This run uses the ASAP7 PDK with modified .lib files. The gates' delay, capacitance and power values were changed, so the results differ from those of the original ASAP7. The other PDK files (.lef, .gds, wire RC) are unchanged.

--- src/rtl/mem_ctrl_pkg.sv ---
// Shared encodings and constants for the byte-serial memory controller.
// Width codes, FSM state encodings and word/address length constants live here.
package mem_ctrl_pkg;

  localparam int WORD_W     = 32;
  localparam int BYTE_W     = 8;
  localparam int REQ_ADDR_W = 32;

  localparam logic [WORD_W-1:0] ZERO_WORD = '0;

  typedef enum logic [1:0] {
    WIDTH_BYTE     = 2'b00,
    WIDTH_HALF     = 2'b01,
    WIDTH_WORD     = 2'b10,
    WIDTH_WORD_ALT = 2'b11
  } width_t;

  typedef enum logic [2:0] {
    S_IDLE    = 3'd0,
    S_RD      = 3'd1,
    S_RD_LAST = 3'd2,
    S_WR      = 3'd3,
    S_RESP    = 3'd4
  } state_t;

  // Index of the final byte of an access: 0, 1 or 3.
  function automatic logic [1:0] last_byte_idx(input logic [1:0] width);
    case (width)
      WIDTH_BYTE: return 2'd0;
      WIDTH_HALF: return 2'd1;
      default:    return 2'd3;
    endcase
  endfunction

  function automatic logic is_misaligned(input logic [1:0] width, input logic [1:0] lsb);
    case (width)
      WIDTH_BYTE: return 1'b0;
      WIDTH_HALF: return lsb[0];
      default:    return lsb != 2'b00;
    endcase
  endfunction

endpackage

--- src/rtl/mem_ctrl_load_ext.sv ---
// Load-data extension: sign- or zero-extends the assembled byte/half, words pass through.
module load_ext
  import mem_ctrl_pkg::*;
(
  input  logic [WORD_W-1:0] raw,
  input  logic [1:0]        width,
  input  logic              sign,
  output logic [WORD_W-1:0] ext
);

  logic signed [BYTE_W-1:0]   raw_byte;
  logic signed [2*BYTE_W-1:0] raw_half;

  assign raw_byte = raw[BYTE_W-1:0];
  assign raw_half = raw[2*BYTE_W-1:0];

  always_comb begin
    ext = raw;
    case (width)
      WIDTH_BYTE: ext = sign ? WORD_W'(raw_byte) : WORD_W'($unsigned(raw_byte));
      WIDTH_HALF: ext = sign ? WORD_W'(raw_half) : WORD_W'($unsigned(raw_half));
      default:    ext = raw;
    endcase
  end

endmodule

--- src/rtl/mem_ctrl.sv ---
// Byte-serial load/store controller between a MEM stage and an 8-bit synchronous RAM.
// Define MEM_CTRL_MISALIGN_CHK_EN to reject misaligned half/word accesses with resp_err.
module mem_ctrl
  import mem_ctrl_pkg::*;
#(
  parameter int ADDR_W = 32
) (
  input  logic              clk,
  input  logic              rst,
  input  logic              req_valid,
  output logic              req_ready,
  input  logic              req_we,
  input  logic [31:0]       req_addr,
  input  logic [1:0]        req_width,
  input  logic              req_sign,
  input  logic [31:0]       req_wdata,
  output logic              resp_valid,
  output logic [31:0]       resp_rdata,
  output logic              resp_err,
  output logic [ADDR_W-1:0] ram_addr,
  output logic              ram_wr,
  output logic [7:0]        ram_dout,
  input  logic [7:0]        ram_din
);

  state_t            state_q, state_d;
  logic [1:0]        cnt_q;
  logic [1:0]        rcnt_q;
  logic [1:0]        last_q;
  logic [1:0]        width_q;
  logic              sign_q;
  logic              accept;
  logic              misalign;
  logic              sample_en;
  logic [WORD_W-1:0] wdata_q;
  logic [WORD_W-1:0] raw_q;
  logic [WORD_W-1:0] raw_d;
  logic [WORD_W-1:0] ext_data;

  assign accept = req_valid && req_ready;

`ifdef MEM_CTRL_MISALIGN_CHK_EN
  logic err_q;

  assign misalign = is_misaligned(req_width, req_addr[1:0]);

  always_ff @(posedge clk or negedge rst) begin
    if (!rst) begin
      err_q <= 1'b0;
    end else if (accept) begin
      err_q <= misalign;
    end
  end

  assign resp_err = resp_valid & err_q;
`else
  assign misalign = 1'b0;
  assign resp_err = 1'b0;
`endif

  always_ff @(posedge clk or negedge rst) begin
    if (!rst) begin
      state_q <= S_IDLE;
    end else begin
      state_q <= state_d;
    end
  end

  always_comb begin
    state_d    = state_q;
    req_ready  = 1'b0;
    ram_wr     = 1'b0;
    resp_valid = 1'b0;
    case (state_q)
      S_IDLE: begin
        req_ready = 1'b1;
        if (accept) begin
          if (misalign)    state_d = S_RESP;
          else if (req_we) state_d = S_WR;
          else             state_d = S_RD;
        end
      end
      S_RD: begin
        if (cnt_q == last_q) state_d = S_RD_LAST;
      end
      S_RD_LAST: state_d = S_RESP;
      S_WR: begin
        ram_wr = 1'b1;
        if (cnt_q == last_q) state_d = S_RESP;
      end
      S_RESP: begin
        resp_valid = 1'b1;
        state_d    = S_IDLE;
      end
      default: state_d = S_IDLE;
    endcase
  end

  // RAM returns byte k one cycle after its address, so sampling lags issue by one cycle.
  assign sample_en = ((state_q == S_RD) && (cnt_q != 2'd0)) || (state_q == S_RD_LAST);

  always_comb begin
    raw_d = raw_q;
    case (rcnt_q)
      2'd0: raw_d[7:0]   = ram_din;
      2'd1: raw_d[15:8]  = ram_din;
      2'd2: raw_d[23:16] = ram_din;
      default: raw_d[31:24] = ram_din;
    endcase
  end

  load_ext u_load_ext (
    .raw   (raw_d),
    .width (width_q),
    .sign  (sign_q),
    .ext   (ext_data)
  );

  always_ff @(posedge clk or negedge rst) begin
    if (!rst) begin
      cnt_q      <= 2'd0;
      rcnt_q     <= 2'd0;
      resp_rdata <= ZERO_WORD;
      ram_addr   <= '0;
      ram_dout   <= 8'h00;
    end else begin
      case (state_q)
        S_IDLE: begin
          if (accept) begin
            cnt_q  <= 2'd0;
            rcnt_q <= 2'd0;
            if (misalign) begin
              resp_rdata <= ZERO_WORD;
            end else begin
              ram_addr <= req_addr[ADDR_W-1:0];
              if (req_we) ram_dout <= req_wdata[7:0];
            end
          end
        end
        S_RD: begin
          if (cnt_q != last_q) begin
            cnt_q    <= cnt_q + 2'd1;
            ram_addr <= ram_addr + ADDR_W'(1);
          end
          if (cnt_q != 2'd0) rcnt_q <= rcnt_q + 2'd1;
        end
        S_RD_LAST: resp_rdata <= ext_data;
        S_WR: begin
          if (cnt_q != last_q) begin
            cnt_q    <= cnt_q + 2'd1;
            ram_addr <= ram_addr + ADDR_W'(1);
            ram_dout <= wdata_q[15:8];
          end else begin
            resp_rdata <= ZERO_WORD;
          end
        end
        default: ;
      endcase
    end
  end

  // Request fields and byte assembly are data only; they are always reloaded at acceptance.
  always_ff @(posedge clk) begin
    if (accept) begin
      width_q <= req_width;
      sign_q  <= req_sign;
      last_q  <= last_byte_idx(req_width);
      wdata_q <= req_wdata;
      raw_q   <= ZERO_WORD;
    end else begin
      if (sample_en) raw_q <= raw_d;
      if (state_q == S_WR) wdata_q <= wdata_q >> BYTE_W;
    end
  end

endmodule

--- config.mk ---
export PLATFORM = asap7
export DESIGN_NAME = mem_ctrl
export DESIGN_NICKNAME = d
export VERILOG_FILES = /design/src/rtl/mem_ctrl_pkg.sv /design/src/rtl/mem_ctrl_load_ext.sv /design/src/rtl/mem_ctrl.sv
export SDC_FILE = /design/constraint.sdc
export NUM_CORES = 1
export LEC_CHECK = 0
export BUFFER_PORTS_ARGS = -buffer_cell BUFx2_ASAP7_75t_R
export CAP_MARGIN = 20
export CORE_ASPECT_RATIO = 0.8
export CORE_MARGIN = 3
export CORE_UTILIZATION = 40
export CORNER = TC
export DETAILED_ROUTE_END_ITERATION = 12
export SLEW_MARGIN = 30
export SYNTH_ARGS = -nofsm -noshare
export SYNTH_HDL_FRONTEND = slang
export SYNTH_SLANG_ARGS = --single-unit
export TC_NLDM_LIB_FILES = /design/modified/asap7sc7p5t_AO_RVT_TT_nldm_211120.lib /design/modified/asap7sc7p5t_INVBUF_RVT_TT_nldm_220122.lib /design/modified/asap7sc7p5t_OA_RVT_TT_nldm_211120.lib /design/modified/asap7sc7p5t_SIMPLE_RVT_TT_nldm_211120.lib /design/modified/asap7sc7p5t_SEQ_RVT_TT_nldm_220123.lib
export TNS_END_PERCENT = 100
--- constraint.sdc ---
# times in ps, capacitances in fF
create_clock -name clk -period 400 [get_ports clk]
set_input_delay 100 -clock clk [delete_from_list [all_inputs] [get_ports clk]]
set_output_delay 100 -clock clk [all_outputs]
set_load 2 [all_outputs]
--- asap7_excerpts/config.mk ---
# Excerpt of asap7/config.mk
# The design's config.mk overrides what is set with ?=.
export DONT_USE_CELLS          = *x1p*_ASAP7* *xp*_ASAP7*
export DONT_USE_CELLS          += SDF* ICG*
export IO_PLACER_H             ?= M4
export IO_PLACER_V             ?= M5
export PLACE_DENSITY ?= 0.60
export MIN_ROUTING_LAYER       ?= M2
export MIN_CLK_ROUTING_LAYER   ?= M4
export MAX_ROUTING_LAYER       ?= M7
--- asap7_excerpts/tech.lef ---
# Excerpt of asap7/lef/asap7_tech_1x_201209.lef
LAYER M1
  TYPE ROUTING ;
  DIRECTION VERTICAL ;
  PITCH 0.036 ;
  WIDTH 0.018 ;
END M1
LAYER M2
  TYPE ROUTING ;
  DIRECTION HORIZONTAL ;
  WIDTH 0.018 ;
  PITCH 0.045 0.036 ;
END M2
LAYER M3
  TYPE ROUTING ;
  DIRECTION VERTICAL ;
  PITCH 0.036 ;
  WIDTH 0.018 ;
END M3
LAYER M4
  TYPE ROUTING ;
  DIRECTION HORIZONTAL ;
  PITCH 0.048 ;
  WIDTH 0.024 ;
END M4
LAYER M5
  TYPE ROUTING ;
  DIRECTION VERTICAL ;
  PITCH 0.048 ;
  WIDTH 0.024 ;
END M5
LAYER M6
  TYPE ROUTING ;
  DIRECTION HORIZONTAL ;
  PITCH 0.064 ;
  WIDTH 0.032 ;
END M6
LAYER M7
  TYPE ROUTING ;
  DIRECTION VERTICAL ;
  PITCH 0.064 ;
  WIDTH 0.032 ;
  TYPE ROUTING ;
  DIRECTION VERTICAL ;
END M7
# Excerpt of asap7/lef/asap7sc7p5t_28_R_1x_220121a.lef
SITE asap7sc7p5t
  CLASS CORE ;
  SIZE 0.054 BY 0.270 ;
END asap7sc7p5t
--- asap7_excerpts/setRC.tcl ---
# Excerpt of asap7/setRC.tcl
# kohm/um and fF/um, for estimates until the routed wires are extracted.
set_layer_rc -layer M2 -resistance 4.62311E-02 -capacitance 1.84542E-01
set_layer_rc -layer M3 -resistance 3.63251E-02 -capacitance 1.53955E-01
set_layer_rc -layer M4 -resistance 2.03083E-02 -capacitance 1.89434E-01
set_layer_rc -layer M5 -resistance 1.93005E-02 -capacitance 1.71593E-01
set_layer_rc -layer M6 -resistance 1.18619E-02 -capacitance 1.76146E-01
set_layer_rc -layer M7 -resistance 1.25311E-02 -capacitance 1.47030E-01
set_wire_rc -signal -resistance 3.23151E-02 -capacitance 1.73323E-01
set_wire_rc -clock -resistance 5.13971E-02 -capacitance 1.44549E-01
--- asap7_excerpts/modified/cells.lib ---
/* Modified .lib (not the original ASAP7 values) */
/* An excerpt, not the whole library; the values are the modified ones that the flow read. It holds,
   for a selection of cell families, the type with the most total area after synthesis of run 1.
   Some cells of the worst setup path after layout of run 1 are included. Delay tables are given for
   some arcs of that path, cut to the rows and columns near its slews and loads. The other tables
   are samples, cut to their first index points. Units and nominal conditions, the same in each
   file, are given once. Everything else is left out. */
/* /design/modified/asap7sc7p5t_AO_RVT_TT_nldm_211120.lib (modified) */
library (asap7sc7p5t_AO_RVT_TT_nldm_211120) {
  delay_model : table_lookup;
  capacitive_load_unit (1,ff);
  leakage_power_unit : "1pW";
  time_unit : "1ps";
  voltage_unit : "1V";
  nom_voltage : 0.7;
  lu_table_template (delay_template_7x7_x1) {
    variable_1 : input_net_transition;
    variable_2 : total_output_net_capacitance;
  }
  power_lut_template (power_template_7x7_x1) {
    variable_1 : input_transition_time;
    variable_2 : total_output_net_capacitance;
  }
  cell (AO21x1_ASAP7_75t_R) {
    area : 0.08748;
    leakage_power () {
      value : 166.226;
    }
    pin (Y) {
      direction : output;
      function : "(A1 * A2) + (B)";
      timing () {
        related_pin : "A1";
        timing_sense : positive_unate;
        timing_type : combinational;
        cell_rise (delay_template_7x7_x1) {
          index_1 ("5, 10");
          index_2 ("0.72, 1.44");
          values ( \
            "15.9871, 19.1249", \
            "17.0494, 20.1857" \
          );
        }
      }
      internal_power () {
        related_pin : "B";
        when : "(!A1 * !A2)";
        rise_power (power_template_7x7_x1) {
          index_1 ("5, 10");
          index_2 ("0.72, 1.44, 2.88");
          values ( \
            "0.0980398, 0.101972, 0.105192", \
            "0.0940046, 0.0977149, 0.101053" \
          );
        }
      }
    }
    pin (A1) {
      direction : input;
      capacitance : 0.561585;
    }
    pin (A2) {
      direction : input;
      capacitance : 0.57572;
    }
    pin (B) {
      direction : input;
      capacitance : 0.576444;
    }
  }
}
/* /design/modified/asap7sc7p5t_INVBUF_RVT_TT_nldm_220122.lib (modified) */
library (asap7sc7p5t_INVBUF_RVT_TT_nldm_211120) {
  lu_table_template (delay_template_7x7_x1) {
    variable_1 : input_net_transition;
    variable_2 : total_output_net_capacitance;
  }
  power_lut_template (power_template_7x7_x1) {
    variable_1 : input_transition_time;
    variable_2 : total_output_net_capacitance;
  }
  cell (BUFx2_ASAP7_75t_R) {
    area : 0.0729;
    leakage_power () {
      value : 240.11;
    }
    pin (Y) {
      direction : output;
      function : "A";
    }
    pin (A) {
      direction : input;
      capacitance : 0.491537;
    }
  }
  cell (BUFx3_ASAP7_75t_R) {
    area : 0.08748;
    pin (Y) {
      direction : output;
      function : "A";
      timing () {
        related_pin : "A";
        timing_sense : positive_unate;
        timing_type : combinational;
        cell_rise (delay_template_7x7_x1) {
          index_1 ("5, 10");
          index_2 ("23.04, 46.08");
          values ( \
            "31.1968, 52.2554", \
            "32.408, 53.48" \
          );
        }
      }
    }
    pin (A) {
      direction : input;
      capacitance : 0.579223;
    }
  }
  cell (INVx1_ASAP7_75t_R) {
    area : 0.04374;
    leakage_power () {
      value : 100.271;
    }
    pin (Y) {
      direction : output;
      function : "!A";
      internal_power () {
        related_pin : "A";
        rise_power (power_template_7x7_x1) {
          index_1 ("5, 10");
          index_2 ("0.72, 1.44");
          values ( \
            "0.114281, 0.117272", \
            "0.109263, 0.112084" \
          );
        }
      }
    }
    pin (A) {
      direction : input;
      capacitance : 0.502142;
    }
  }
  cell (INVx4_ASAP7_75t_R) {
    area : 0.08748;
    pin (Y) {
      direction : output;
      function : "!A";
      timing () {
        related_pin : "A";
        timing_sense : negative_unate;
        timing_type : combinational;
        cell_rise (delay_template_7x7_x1) {
          index_1 ("10, 20");
          index_2 ("2.88, 5.76");
          values ( \
            "7.11576, 9.60721", \
            "9.47036, 12.7072" \
          );
        }
      }
    }
    pin (A) {
      direction : input;
      capacitance : 1.89252;
    }
  }
}
/* /design/modified/asap7sc7p5t_OA_RVT_TT_nldm_211120.lib (modified) */
library (asap7sc7p5t_OA_RVT_TT_nldm_211120) {
  lu_table_template (delay_template_7x7_x1) {
    variable_1 : input_net_transition;
    variable_2 : total_output_net_capacitance;
  }
  cell (OAI22x1_ASAP7_75t_R) {
    area : 0.1458;
    leakage_power () {
      value : 277.992;
    }
    pin (Y) {
      direction : output;
      function : "(!A1 * !A2) + (!B1 * !B2)";
      timing () {
        related_pin : "A1";
        timing_sense : negative_unate;
        timing_type : combinational;
        cell_rise (delay_template_7x7_x1) {
          index_1 ("5, 10, 20");
          index_2 ("0.72, 1.44");
          values ( \
            "8.98197, 11.5533", \
            "10.0656, 12.6445", \
            "12.0518, 14.8663" \
          );
        }
      }
    }
    pin (A1) {
      direction : input;
      capacitance : 1.01676;
    }
    pin (A2) {
      direction : input;
      capacitance : 1.14779;
    }
    pin (B1) {
      direction : input;
      capacitance : 0.929811;
    }
    pin (B2) {
      direction : input;
      capacitance : 1.0657;
    }
  }
}
/* /design/modified/asap7sc7p5t_SIMPLE_RVT_TT_nldm_211120.lib (modified) */
library (asap7sc7p5t_SIMPLE_RVT_TT_nldm_211120) {
  lu_table_template (delay_template_7x7_x1) {
    variable_1 : input_net_transition;
    variable_2 : total_output_net_capacitance;
  }
  cell (AND3x1_ASAP7_75t_R) {
    area : 0.08748;
    leakage_power () {
      value : 145.094;
    }
    pin (Y) {
      direction : output;
      function : "(A * B * C)";
      timing () {
        related_pin : "A";
        timing_sense : positive_unate;
        timing_type : combinational;
        cell_rise (delay_template_7x7_x1) {
          index_1 ("5, 10, 20");
          index_2 ("0.72, 1.44, 2.88");
          values ( \
            "19.4938, 22.8602, 28.6172", \
            "20.6471, 24.0555, 29.7465", \
            "23.1979, 26.5084, 32.2554" \
          );
        }
      }
    }
    pin (A) {
      direction : input;
      capacitance : 0.477702;
    }
    pin (B) {
      direction : input;
      capacitance : 0.447942;
    }
    pin (C) {
      direction : input;
      capacitance : 0.447355;
    }
  }
  cell (NAND2x1_ASAP7_75t_R) {
    area : 0.08748;
    leakage_power () {
      value : 165.136;
    }
    pin (Y) {
      direction : output;
      function : "(!A) + (!B)";
      timing () {
        related_pin : "A";
        timing_sense : negative_unate;
        timing_type : combinational;
        cell_rise (delay_template_7x7_x1) {
          index_1 ("5, 10, 20");
          index_2 ("0.72, 1.44, 2.88");
          values ( \
            "10.3771, 13.3413, 19.1228", \
            "12.0925, 15.154, 20.9162", \
            "15.7507, 18.7545, 24.5881" \
          );
        }
      }
    }
    pin (A) {
      direction : input;
      capacitance : 0.901067;
    }
    pin (B) {
      direction : input;
      capacitance : 0.901201;
    }
  }
  cell (NOR2x1_ASAP7_75t_R) {
    area : 0.08748;
    leakage_power () {
      value : 132.942;
    }
    pin (Y) {
      direction : output;
      function : "(!A * !B)";
      timing () {
        related_pin : "A";
        timing_sense : negative_unate;
        timing_type : combinational;
        cell_rise (delay_template_7x7_x1) {
          index_1 ("5, 10, 20");
          index_2 ("0.72, 1.44, 2.88");
          values ( \
            "7.21701, 9.39869, 13.6966", \
            "8.38622, 10.5851, 14.9054", \
            "10.2426, 12.6894, 17.0329" \
          );
        }
      }
    }
    pin (A) {
      direction : input;
      capacitance : 0.720979;
    }
    pin (B) {
      direction : input;
      capacitance : 0.73237;
    }
  }
  cell (OR3x1_ASAP7_75t_R) {
    area : 0.08748;
    pin (Y) {
      direction : output;
      function : "(A) + (B) + (C)";
      timing () {
        related_pin : "C";
        timing_sense : positive_unate;
        timing_type : combinational;
        cell_fall (delay_template_7x7_x1) {
          index_1 ("20, 40");
          index_2 ("0.72, 1.44, 2.88");
          values ( \
            "20.5673, 22.9378, 26.8487", \
            "23.0013, 25.3952, 29.3332" \
          );
        }
      }
    }
    pin (A) {
      direction : input;
      capacitance : 0.615169;
    }
    pin (B) {
      direction : input;
      capacitance : 0.575184;
    }
    pin (C) {
      direction : input;
      capacitance : 0.575482;
    }
  }
  cell (OR4x1_ASAP7_75t_R) {
    area : 0.10206;
    leakage_power () {
      value : 119.028;
    }
    pin (Y) {
      direction : output;
      function : "(A) + (B) + (C) + (D)";
    }
    pin (A) {
      direction : input;
      capacitance : 0.620022;
    }
    pin (B) {
      direction : input;
      capacitance : 0.573929;
    }
    pin (C) {
      direction : input;
      capacitance : 0.569688;
    }
    pin (D) {
      direction : input;
      capacitance : 0.589921;
    }
  }
  cell (TIEHIx1_ASAP7_75t_R) {
    area : 0.04374;
    leakage_power () {
      value : 1.28894;
    }
    pin (H) {
      direction : output;
      function : "1";
    }
  }
  cell (XNOR2x1_ASAP7_75t_R) {
    area : 0.17496;
    leakage_power () {
      value : 478.637;
    }
    pin (Y) {
      direction : output;
      function : "(A * B) + (!A * !B)";
      timing () {
        related_pin : "A";
        timing_sense : positive_unate;
        timing_type : combinational;
        when : "B";
        cell_rise (delay_template_7x7_x1) {
          index_1 ("5, 10, 20");
          index_2 ("0.72, 1.44");
          values ( \
            "19.0603, 21.209", \
            "20.4798, 22.534", \
            "23.5753, 25.6192" \
          );
        }
      }
    }
    pin (A) {
      direction : input;
      capacitance : 1.0333;
    }
    pin (B) {
      direction : input;
      capacitance : 1.03112;
    }
  }
}
/* /design/modified/asap7sc7p5t_SEQ_RVT_TT_nldm_220123.lib (modified) */
library (asap7sc7p5t_SEQ_RVT_TT_nldm_220123) {
  lu_table_template (delay_template_7x7) {
    variable_1 : input_net_transition;
    variable_2 : total_output_net_capacitance;
  }
  power_lut_template (passive_power_template_7x1) {
    variable_1 : input_transition_time;
  }
  cell (DFFASRHQNx1_ASAP7_75t_R) {
    area : 0.37908;
    leakage_power () {
      value : 634.821;
    }
    pin (QN) {
      direction : output;
      function : "IQN";
      timing () {
        related_pin : "CLK";
        timing_sense : non_unate;
        timing_type : rising_edge;
        cell_rise (delay_template_7x7) {
          index_1 ("10, 20");
          index_2 ("2.88, 5.76, 11.52");
          values ( \
            "67.3977, 81.6468, 106.168", \
            "70.7948, 85.039, 109.581" \
          );
        }
      }
    }
    pin (CLK) {
      direction : input;
      capacitance : 0.481415;
      internal_power () {
        when : "(!D * !RESETN * !SETN * !QN)";
        rise_power (passive_power_template_7x1) {
          index_1 ("5, 10, 20");
          values ( \
            "0.339108, 0.335417, 0.32922" \
          );
        }
      }
    }
    pin (D) {
      direction : input;
      capacitance : 0.584146;
    }
    pin (RESETN) {
      direction : input;
      capacitance : 0.769382;
    }
    pin (SETN) {
      direction : input;
      capacitance : 1.12263;
    }
    ff (IQN,IQNN) {
      clear : "!SETN";
      clocked_on : "CLK";
      next_state : "!D";
      preset : "!RESETN";
    }
  }
}
# results with the modified .lib
Use of the excerpt's cells after synthesis of run 1
- instances and area (library cell ; number ; area (sq um)):
    DFFASRHQNx1 ; 79 ; 29.947
    AO21x1 ; 86 ; 7.523
    INVx1 ; 130 ; 5.686
    OAI22x1 ; 37 ; 5.395
    BUFx2 ; 64 ; 4.666
    NAND2x1 ; 48 ; 4.199
    AND3x1 ; 36 ; 3.149
    OR4x1 ; 21 ; 2.143
    OR3x1 ; 23 ; 2.012
    NOR2x1 ; 22 ; 1.925
    BUFx3 ; 13 ; 1.137
    XNOR2x1 ; 2 ; 0.350
    INVx4 ; 1 ; 0.087
    TIEHIx1 ; 1 ; 0.044
    types not in the excerpt (28) ; 285 ; 43.842
    total ; 848 ; 112.106

Slew, load and delay along the final worst setup path of run 1
Loads are pin plus wire capacitance. Wire resistance can move a delay away from a plain table lookup.
- kind: register to output
- clock arrival at the launching flip-flop: 54.5 ps
- arc by arc (library cell ; timing arc ; edge in and out ; wire delay to the input (ps) ; slew at the input (ps) ; fanout ; load (fF) ; cell delay (ps)):
    DFFASRHQNx1 ; CLK to QN ; rise to rise ; 0.0 ; 10.2 ; 6 ; 4.17 ; 73.6
    INVx1 ; A to Y ; rise to fall ; 0.4 ; 52.4 ; 6 ; 3.72 ; 26.0
    OR3x1 ; C to Y ; fall to fall ; 0.1 ; 31.6 ; 2 ; 2.52 ; 27.2
    INVx4 ; A to Y ; fall to rise ; 0.2 ; 16.4 ; 2 ; 1.45 ; 7.1
    BUFx3 ; A to Y ; rise to rise ; 0.0 ; 6.9 ; 42 ; 34.60 ; 37.1
    BUFx2 ; A to Y ; rise to rise ; 10.7 ; 86.2 ; 1 ; 2.34 ; 26.1
- data arrival time: 263.3 ps
- required time: 300.0 ps
- setup slack: 36.7 ps

# results with the modified .lib
==> results of run 1 <==
[synthesized netlist by cell type]
| master | count |
|---|---|
| AND2x2 | 22 |
| AND2x4 | 1 |
| AND3x1 | 36 |
| AND4x1 | 1 |
| AO211x2 | 1 |
| AO21x1 | 86 |
| AO221x1 | 9 |
| AO22x1 | 4 |
| AO22x2 | 11 |
| AO32x1 | 8 |
| AOI211x1 | 9 |
| AOI21x1 | 12 |
| AOI22x1 | 13 |
| BUFx2 | 64 |
| BUFx3 | 13 |
| BUFx4f | 2 |
| BUFx6f | 1 |
| DFFASRHQNx1 | 79 |
| DFFHQNx1 | 60 |
| INVx1 | 130 |
| INVx2 | 2 |
| INVx4 | 1 |
| NAND2x1 | 48 |
| NAND2x2 | 2 |
| NAND3x1 | 1 |
| NOR2x1 | 22 |
| NOR2x2 | 1 |
| NOR3x1 | 2 |
| OA211x2 | 38 |
| OA21x2 | 49 |
| OA31x2 | 1 |
| OA33x2 | 1 |
| OAI21x1 | 13 |
| OAI22x1 | 37 |
| OR2x2 | 14 |
| OR3x1 | 23 |
| OR4x1 | 21 |
| OR4x2 | 1 |
| OR5x1 | 5 |
| TIEHIx1 | 1 |
| TIELOx1 | 1 |
| XNOR2x1 | 2 |
[kinds of logic after synthesis]
group                  Yosys count  share of synthesized area (%)
buffers and inverters          213                           10.8
flip-flops                     139                           42.3
other                            2                         0.0780
AND/OR/NAND/NOR                200                           16.5
AO/OA/AOI/OAI                  292                           30.1
XOR/XNOR                         2                          0.312
[layout make-up]
type / instances / share of cell area [%]
Clock buffer: 19 / 2.71
Clock inverter: 13 / 1.78
Inverter: 133 / 4.51
Tap cell: 108 / 2.41
Tie cell: 80 / 2.68
Timing Repair Buffer: 166 / 9.45
Sequential cell: 139 / 36.3
Multi-Input combinational cell: 494 / 40.2
[worst max path at each step]
stage,start,to,slack [ps],depth (start not counted)
6_report,state_q[0],req_ready,37,5
5_1_grt,state_q[0],req_ready,25,5
4_1_cts,state_q[0],req_ready,39,5
3_5_place_dp,state_q[0],wdata_q[10],56,8
3_3_place_gp,state_q[0],wdata_q[12],62,8
2_1_floorplan,state_q[0],req_ready,118,6
[registers in the layout, summed over array words and instances, names as in the netlist]
register    flops
resp_rdata     32
cnt_q           2
rcnt_q          2
width_q         1
raw_q          32
last_q          2
state_q         3
ram_addr       32
wdata_q        24
ram_dout        8
sign_q          1
[worst max-delay path, cell delays in order, from the launching register on]
cell and delay [ps]:
DFFASRHQNx1 74, INVx1 26, OR3x1 27, INVx4 7
BUFx3 37, BUFx2 26
[per-layer routing]
layer  vias up  track usage [%]  share of wire, %  routed length (microns)
M7           -                0                 0                        0
M6           0                0                 0                        0
M5           0             2.73               5.8                      170
M4         116             3.53                12                      337
M3         458             10.7                40                     1170
M2        4611             15.6                42                     1230
M1        3188                -                 -                        -
[power by group]
group | internal [W] | switching (W) | total, W | leakage, nW
Clock | 0.000276 | 0.000185 | 0.000461 | 12.5
Sequential | 0.000916 | 0.000161 | 0.00108 | 59.7
Combinational | 0.000718 | 0.000741 | 0.00146 | 94.1
Total | 0.00191 | 0.00109 | 0.00300 | 166
[stage by stage]
| stage | hold slack (ps) | cell area, sq um |
|---|---|---|
| floorplan | 52.7 | 116 |
| finish | 54.0 | 131 |
| global route | 56.1 | 131 |
| detailed placement | 54.4 | 125 |
| CTS | 54.1 | 131 |
| global placement | 54.3 | 125 |
==> out/qor.yml, run 1 <==
status: "finished, final reports clean"
cts_resized: 0
rows: 54
clockBufferDepth: 2
startpoint_type: "register"
synth_seq_cells: 139
hold_path.startpoint: "resp_rdata[15]"
finClkSkew_ps: 4.53
fin_crit_ps: 363
drc: 0
die_area_sq_um: 518
drv_cap: 0
cts_tree: "done"
clockRootBuffer: "BUFx4"
grt_util_all_layers_pct: 6.58
clock_latency_ps: 56
yosys.area.top_type: "DFFASRHQNx1"
synth_seq_area_share_pct: 42.3
placed_cells: 1120
multi_input_area_sq_um: 52.5
syn_area_per_cell_sq_um: 0.132
core_area_sq_um: 272
htree_levels: 4
tns_ps: 0
rsz0062_at_grt: "false"
hold_viol: 0
die_h_microns: 21.0
finalNetCount: 1110
portBuffers: 153
crit_arrival_ps: 263
rr_startpoint: "state_q[0]"
seq_area_sq_um: 47.4
die_x_microns: 24.7
ir_drop_uv: 6850
fillers: 1504
ios: 155
p_per_area_mw_per_mm2: 22900
synth_top_area_share_pct: 26.7
power_w: 0.00300
final_cell_mix: "154 x BUFx2, 130 x INVx1, 86 x AO21x1"
fin_cells: 1152
worst_slew_pin_slew_ps: 163
fin_util_pct: 48.0
hp-class: "register to register"
synth_cell_types: 42
fmax_ghz: 2.75
finalWorstSetupSlack_ps: 36.7
wl_per_cell_microns: 2.52
grt_pass1_vias: 7286
cts_made_buffers: 17
drt_iter0_drc: 193
drv_slew: 0
dr_total_vias: 8373
place_ws_ps: 55.8
ys_warn_count: 1
grt_overflow: 0
drive_gt1_share_pct: 32.9
worstPathMaxFanout: 42
post-cts-setup-buffers: 0
start_util_pct: 41.2
viasPerCell: 7.27
r2r_end: "wdata_q[13]"
cts_hold_buffers: 0
drtAntennaViolNets: 0
synth_area_leaders: "DFFASRHQNx1 27%, DFFHQNx1 16%, AO21x1 6.7%"
dr.pass1.iters: 4
drt-total-wl_mm: 2.91
clkTransAtPathRegs_ps: 10
holdPathStages: 1
crit_type: "register to output port"
grt_max_degree: 47
cts.sinks: 139
place.gp.congestion: 0.563
final_common_cell: "BUFx2"
rr_worst_depth: 8
endpoint_kind: "output port"
syn_area_sq_um: 112
synthCells: 848
rrSetupSlack_ps: 52
areaGrowthSynthToFinish_pct: 16.6
antennaDiodeCount: 0
dp_hpwl_mm: 2.14
crit_required_ps: 300
leakagePower_nw: 166
setup_viol: 0
slew_headroom_pct: 49.1
min_to: "resp_rdata[15]"
period_share_pct: 90.8
grt_pass1_wl_mm: 4.30
(Power assumes the default switching activity.)
==> inputs of run 2 (changes only) <==
- CORE_UTILIZATION: 40 -> 50
- PLACE_DENSITY: unset -> 0.74
# results with the modified .lib
==> run 2 against run 1 <==
Global-route usage is 0.75 points higher. Sequential power barely moved. Setup slack improved by 4.4 ps. Sequential share of layout area decreased by 0.26 points. Clock skew increased by 0.51 ps. Routed wire length fell by 4.5%. Largest cell class unchanged. Design area increased by 0.72%. Core utilization is 13 points higher. Critical path type unchanged. Flip-flop and latch count did not move.
==> out/qor.yml, run 2 (same netlist as run 1, synthesis figures left out) <==
status: "finished, final reports clean"
cts_tree: "done"
worst_slew_pin_slew_ps: 164
rows: 48
rsz0062_at_grt: "false"
rrSetupSlack_ps: 78
cts_hold_buffers: 0
dr.pass1.iters: 4
startpoint_type: "register"
clockRootBuffer: "BUFx4"
fin_crit_ps: 359
place_area_sq_um: 124
hold_viol: 0
die_area_sq_um: 441
final_cell_mix: "153 x BUFx2, 130 x INVx1, 86 x AO21x1"
die_h_microns: 19.4
max_stage_delay_ps: 72
cts_resized: 0
critPathBufInv: 4
period_share_pct: 89.7
drtAntennaViolNets: 0
rr_worst_depth: 8
grt_pass1_wl_mm: 4.14
drt-total-wl_mm: 2.78
crit_required_ps: 300
finClkSkew_ps: 5.04
wl_m2_mm: 1.05
critPathTopFamily: "buffers and inverters"
fmax_ghz: 2.79
grt_overflow: 0
rr_startpoint: "state_q[0]"
final_area_sq_um: 132
clockBufferDepth: 2
r2r_end: "ram_addr[23]"
die_x_microns: 22.7
drive_gt1_share_pct: 32.7
ir_drop_uv: 10300
finalWorstSetupSlack_ps: 41.2
setup_viol: 0
switching_share_pct: 36.6
crit_arrival_ps: 259
wl_m4_microns: 396
critPathSlowestCell: "DFFASRHQNx1"
p_per_area_mw_per_mm2: 22800
cts.sinks: 139
drc: 0
dr_total_vias: 8463
place_ws_ps: 89.7
clkPwrFrac_pct: 15.9
reg_top3: "ram_addr: 32 flops, raw_q: 32 flops, resp_rdata: 32 flops"
wl_per_cell_microns: 2.44
power_w: 0.00300
dp_hpwl_mm: 2.05
tns_ps: 0
wl_m3_mm: 1.16
grt_util_all_layers_pct: 7.32
seqPwrFrac_pct: 35.8
slew_headroom_pct: 48.7
areaGrowthSynthToFinish_pct: 17.4
htree_levels: 4
clock_latency_ps: 56
hp-class: "register to register"
place.gp.congestion: 0.542
core_area_sq_um: 216
p_comb_share_pct: 48.3
grt_pass1_vias: 7485
crit_end: "req_ready"
antennaDiodeCount: 0
critPathLaunch: "state_q[0]"
fin_cells: 1138
portBuffers: 153
worstPathMaxFanout: 22
worstPathCellList: "INVx1 > OR3x1 > INVx4 > BUFx3 > BUFx2"
leakagePower_nw: 167
p_int_w: 0.00191
drv_cap: 0
clkTransAtPathRegs_ps: 11
endpoint_kind: "output port"
post-cts-setup-buffers: 0
drv_slew: 0
crit_type: "register to output port"
final_common_cell: "BUFx2"
grt_max_degree: 49
start_util_pct: 51.8
cts_made_buffers: 17
fillers: 1244
power_switching_w: 0.00110
cp.depth: 5
placed_cells: 1106
ios: 155
viasPerCell: 7.44
finalNetCount: 1108
drt_iter0_drc: 252
[run 2: power groups by stage]
stage | sequential (W) | combinational (W) | clock, W
floorplan | 0.00105 | 0.00135 | 0
global placement | 0.00108 | 0.00144 | 0
detailed placement | 0.00109 | 0.00146 | 0
CTS | 0.00108 | 0.00146 | 0.000481
global route | 0.00109 | 0.00153 | 0.000496
finish | 0.00108 | 0.00145 | 0.000478
[run 2: how the worst min path moves through the flow]
stage / start / endpoint / slack (ps) / cells after the start
floorplan: resp_rdata[7] / resp_rdata[7] / 53 / 1
global placement: resp_rdata[12] / resp_rdata[12] / 54 / 1
detailed placement: resp_rdata[10] / resp_rdata[10] / 54 / 1
CTS: resp_rdata[10] / resp_rdata[10] / 54 / 1
global route: resp_rdata[8] / resp_rdata[8] / 55 / 1
finish: resp_rdata[10] / resp_rdata[10] / 54 / 1
[run 2: area by class of cell]
type	count	area, sq um	area share, %
timing repair buffer	164	12.2	9.25
clock inverter	15	3.98	3.02
inverter	133	5.89	4.47
clock buffer	17	3.37	2.56
tie	80	3.50	2.66
multi-input combinational	494	52.5	39.9
sequential	139	47.4	36.0
tap	96	2.80	2.13
[run 2: worst reg2reg max path, delay by kind of cell, from the launching register on]
family | cells | stage delay [ps]
buffers and inverters | 3 | 105
flip-flops | 1 | 72
AND/OR/NAND/NOR | 5 | 127
[run 2: stage by stage]
stage / hold slack, ps / utilization (%)
after floorplan: 52.7 / -
after global placement: 54.4 / 57.5
after detailed placement: 54.4 / 57.5
after CTS: 54.0 / 60.9
after global routing: 55.5 / 60.9
final: 53.6 / 60.9
[run 2: layer usage]
metal  vias up  GRT usage (%)  part of all wire [%]
M7           -              0                     0
M6           0              0                     0
M5           0           2.87                   6.0
M4         113           4.48                    14
M3         551           12.2                    42
M2        4614           16.8                    38
M1        3185              -                     -
==> inputs of run 3 (changes only) <==
- GPL_TIMING_DRIVEN: unset -> 0
# results with the modified .lib
==> run 3 against run 2 <==
Sequential power about the same. Power grew 6.8%. Highest routed layer unchanged. Clock skew fell by 0.40 ps. Via count is 5.3% higher. Flip-flop and latch count unchanged. Design area up 3.2%. Global-route usage rose by 0.64 points. Count of clock-buffer cells in the layout up 5.
==> out/qor.yml, run 3 (same netlist as run 1, synthesis figures left out) <==
grt_overflow: 0
die_x_microns: 22.7
place_ws_ps: 72.4
finClkSkew_ps: 4.64
start_util_pct: 51.8
worst_slew_pin_slew_ps: 86.9
fin_crit_ps: 379
place.gp.congestion: 0.568
period_share_pct: 94.8
power_switching_w: 0.00113
crit_path_frequent_cell: "BUFx2"
drt_iter0_drc: 207
dr.pass1.iters: 4
switching_share_pct: 35.3
grt_pass1_wl_mm: 4.46
p_comb_share_pct: 52.5
seqPwrFrac_pct: 32.9
wl_per_cell_microns: 2.46
clkPwrFrac_pct: 14.5
top_usage_layer: "M2"
max_stage_delay_ps: 64
portBuffers: 153
rows: 48
critPathSlowestCell: "DFFASRHQNx1"
viasPerCell: 7.36
p_int_w: 0.00208
core_area_sq_um: 216
r2r_end: "ram_addr[3]"
rr_startpoint: "state_q[2]"
clockBufferDepth: 2
status: "finished, final reports clean"
clkTransAtPathRegs_ps: 11
final_cell_mix: "218 x BUFx2, 130 x INVx1, 86 x AO21x1"
m2_usage_pct: 18.5
use_m4_pct: 4.40
areaGrowthSynthToFinish_pct: 21.1
drive_gt1_share_pct: 37.1
die_area_sq_um: 441
final_common_cell: "BUFx2"
drv_cap: 0
drv_slew: 0
grt_util_all_layers_pct: 7.96
cts_made_buffers: 17
crit_type: "register to output port"
finalNetCount: 1181
reg_top3: "ram_addr: 32 flops, raw_q: 32 flops, resp_rdata: 32 flops"
leakagePower_nw: 179
fmax_ghz: 2.64
rr_worst_depth: 10
setup_viol: 0
startpoint_type: "register"
die_h_microns: 19.4
hold_viol: 0
dp_hpwl_mm: 2.31
cts_hold_buffers: 0
grt_pass1_vias: 7807
ir_drop_uv: 8890
p_per_area_mw_per_mm2: 23600
worstPathCellList: "INVx1 > OR3x1 > BUFx3 > INVx4 > BUFx2 > BUFx2 > BUFx2"
antennaDiodeCount: 0
cts.sinks: 139
crit_arrival_ps: 279
worstPathMaxFanout: 10
clock_latency_ps: 55
drtAntennaViolNets: 0
slew_headroom_pct: 72.9
rrSetupSlack_ps: 122
finalWorstSetupSlack_ps: 20.7
gr-usage-m3_pct: 13.5
htree_levels: 4
crit_required_ps: 300
clockRootBuffer: "BUFx4"
drt-total-wl_mm: 2.98
dr_total_vias: 8915
cts_tree: "done"
rsz0062_at_grt: "false"
ios: 155
grt_max_degree: 34
drc: 0
hp-class: "primary input to asynchronous set/reset pin"
tns_ps: 0
endpoint_kind: "output port"
## run 3: worst max-delay path, delay by kind of cell (launching register included)
kind | cells | cell delay (ps)
buf+inv | 6 | 133
flops | 1 | 64
simple gates | 1 | 23
## run 3: power groups by stage
stage               clock network, W  registers [W]  logic (W)
global route                0.000482        0.00107    0.00177
finish                      0.000466        0.00106    0.00169
global placement                   0        0.00107    0.00167
detailed placement                 0        0.00107    0.00168
floorplan                          0        0.00105    0.00135
CTS                         0.000468        0.00106    0.00169
## run 3: worst max-delay path by stage
stage / slack (ps) / cells past startpoint / from / endpoint
3_3_place_gp: 70 / 7 / state_q[0] / req_ready
5_1_grt: 10 / 7 / state_q[2] / req_ready
4_1_cts: 12 / 7 / state_q[0] / req_ready
2_1_floorplan: 118 / 6 / state_q[0] / req_ready
6_report: 21 / 7 / state_q[2] / req_ready
3_5_place_dp: 72 / 7 / state_q[0] / req_ready
## run 3: final cells by class
class,instances,area [sq um]
Clock buffer,22,3.86
Tap cell,96,2.80
Inverter,133,5.89
Sequential cell,139,47.4
Timing Repair Buffer,157,12.0
Fill cell,1281,80.4
Clock inverter,10,1.65
Multi-Input combinational cell,494,52.5
Buffer,80,6.18
Tie cell,80,3.50
## run 3: timing repair
| action | 4_1_cts | 5_1_grt |
|---|---|---|
| endpoints found under the setup margin | 0 | 1 |
| setup buffers | 0 | 2 |
| gates resized for setup | 0 | 0 |
## run 3: per-layer routing
layer / wire (microns) / vias to the layer above
M1: - / 3330
M2: 1110 / 4765
M3: 1240 / 702
M4: 461 / 118
M5: 168 / 0
M6: 0 / 0
M7: 0 / -
## run 3: per-stage QoR
step | instance area, sq um | utilization, % | instances | power [W] | hold WS [ps]
after floorplan | 116 | - | 926 | 0.00240 | 52.7
after global placement | 129 | 59.9 | 1175 | 0.00274 | 54.2
after detailed placement | 130 | 60.2 | 1177 | 0.00275 | 54.5
after CTS | 136 | 62.7 | 1209 | 0.00321 | 42.7
after global routing | 136 | 62.8 | 1211 | 0.00332 | 39.7
final | 136 | 62.8 | 1211 | 0.00321 | 41.8
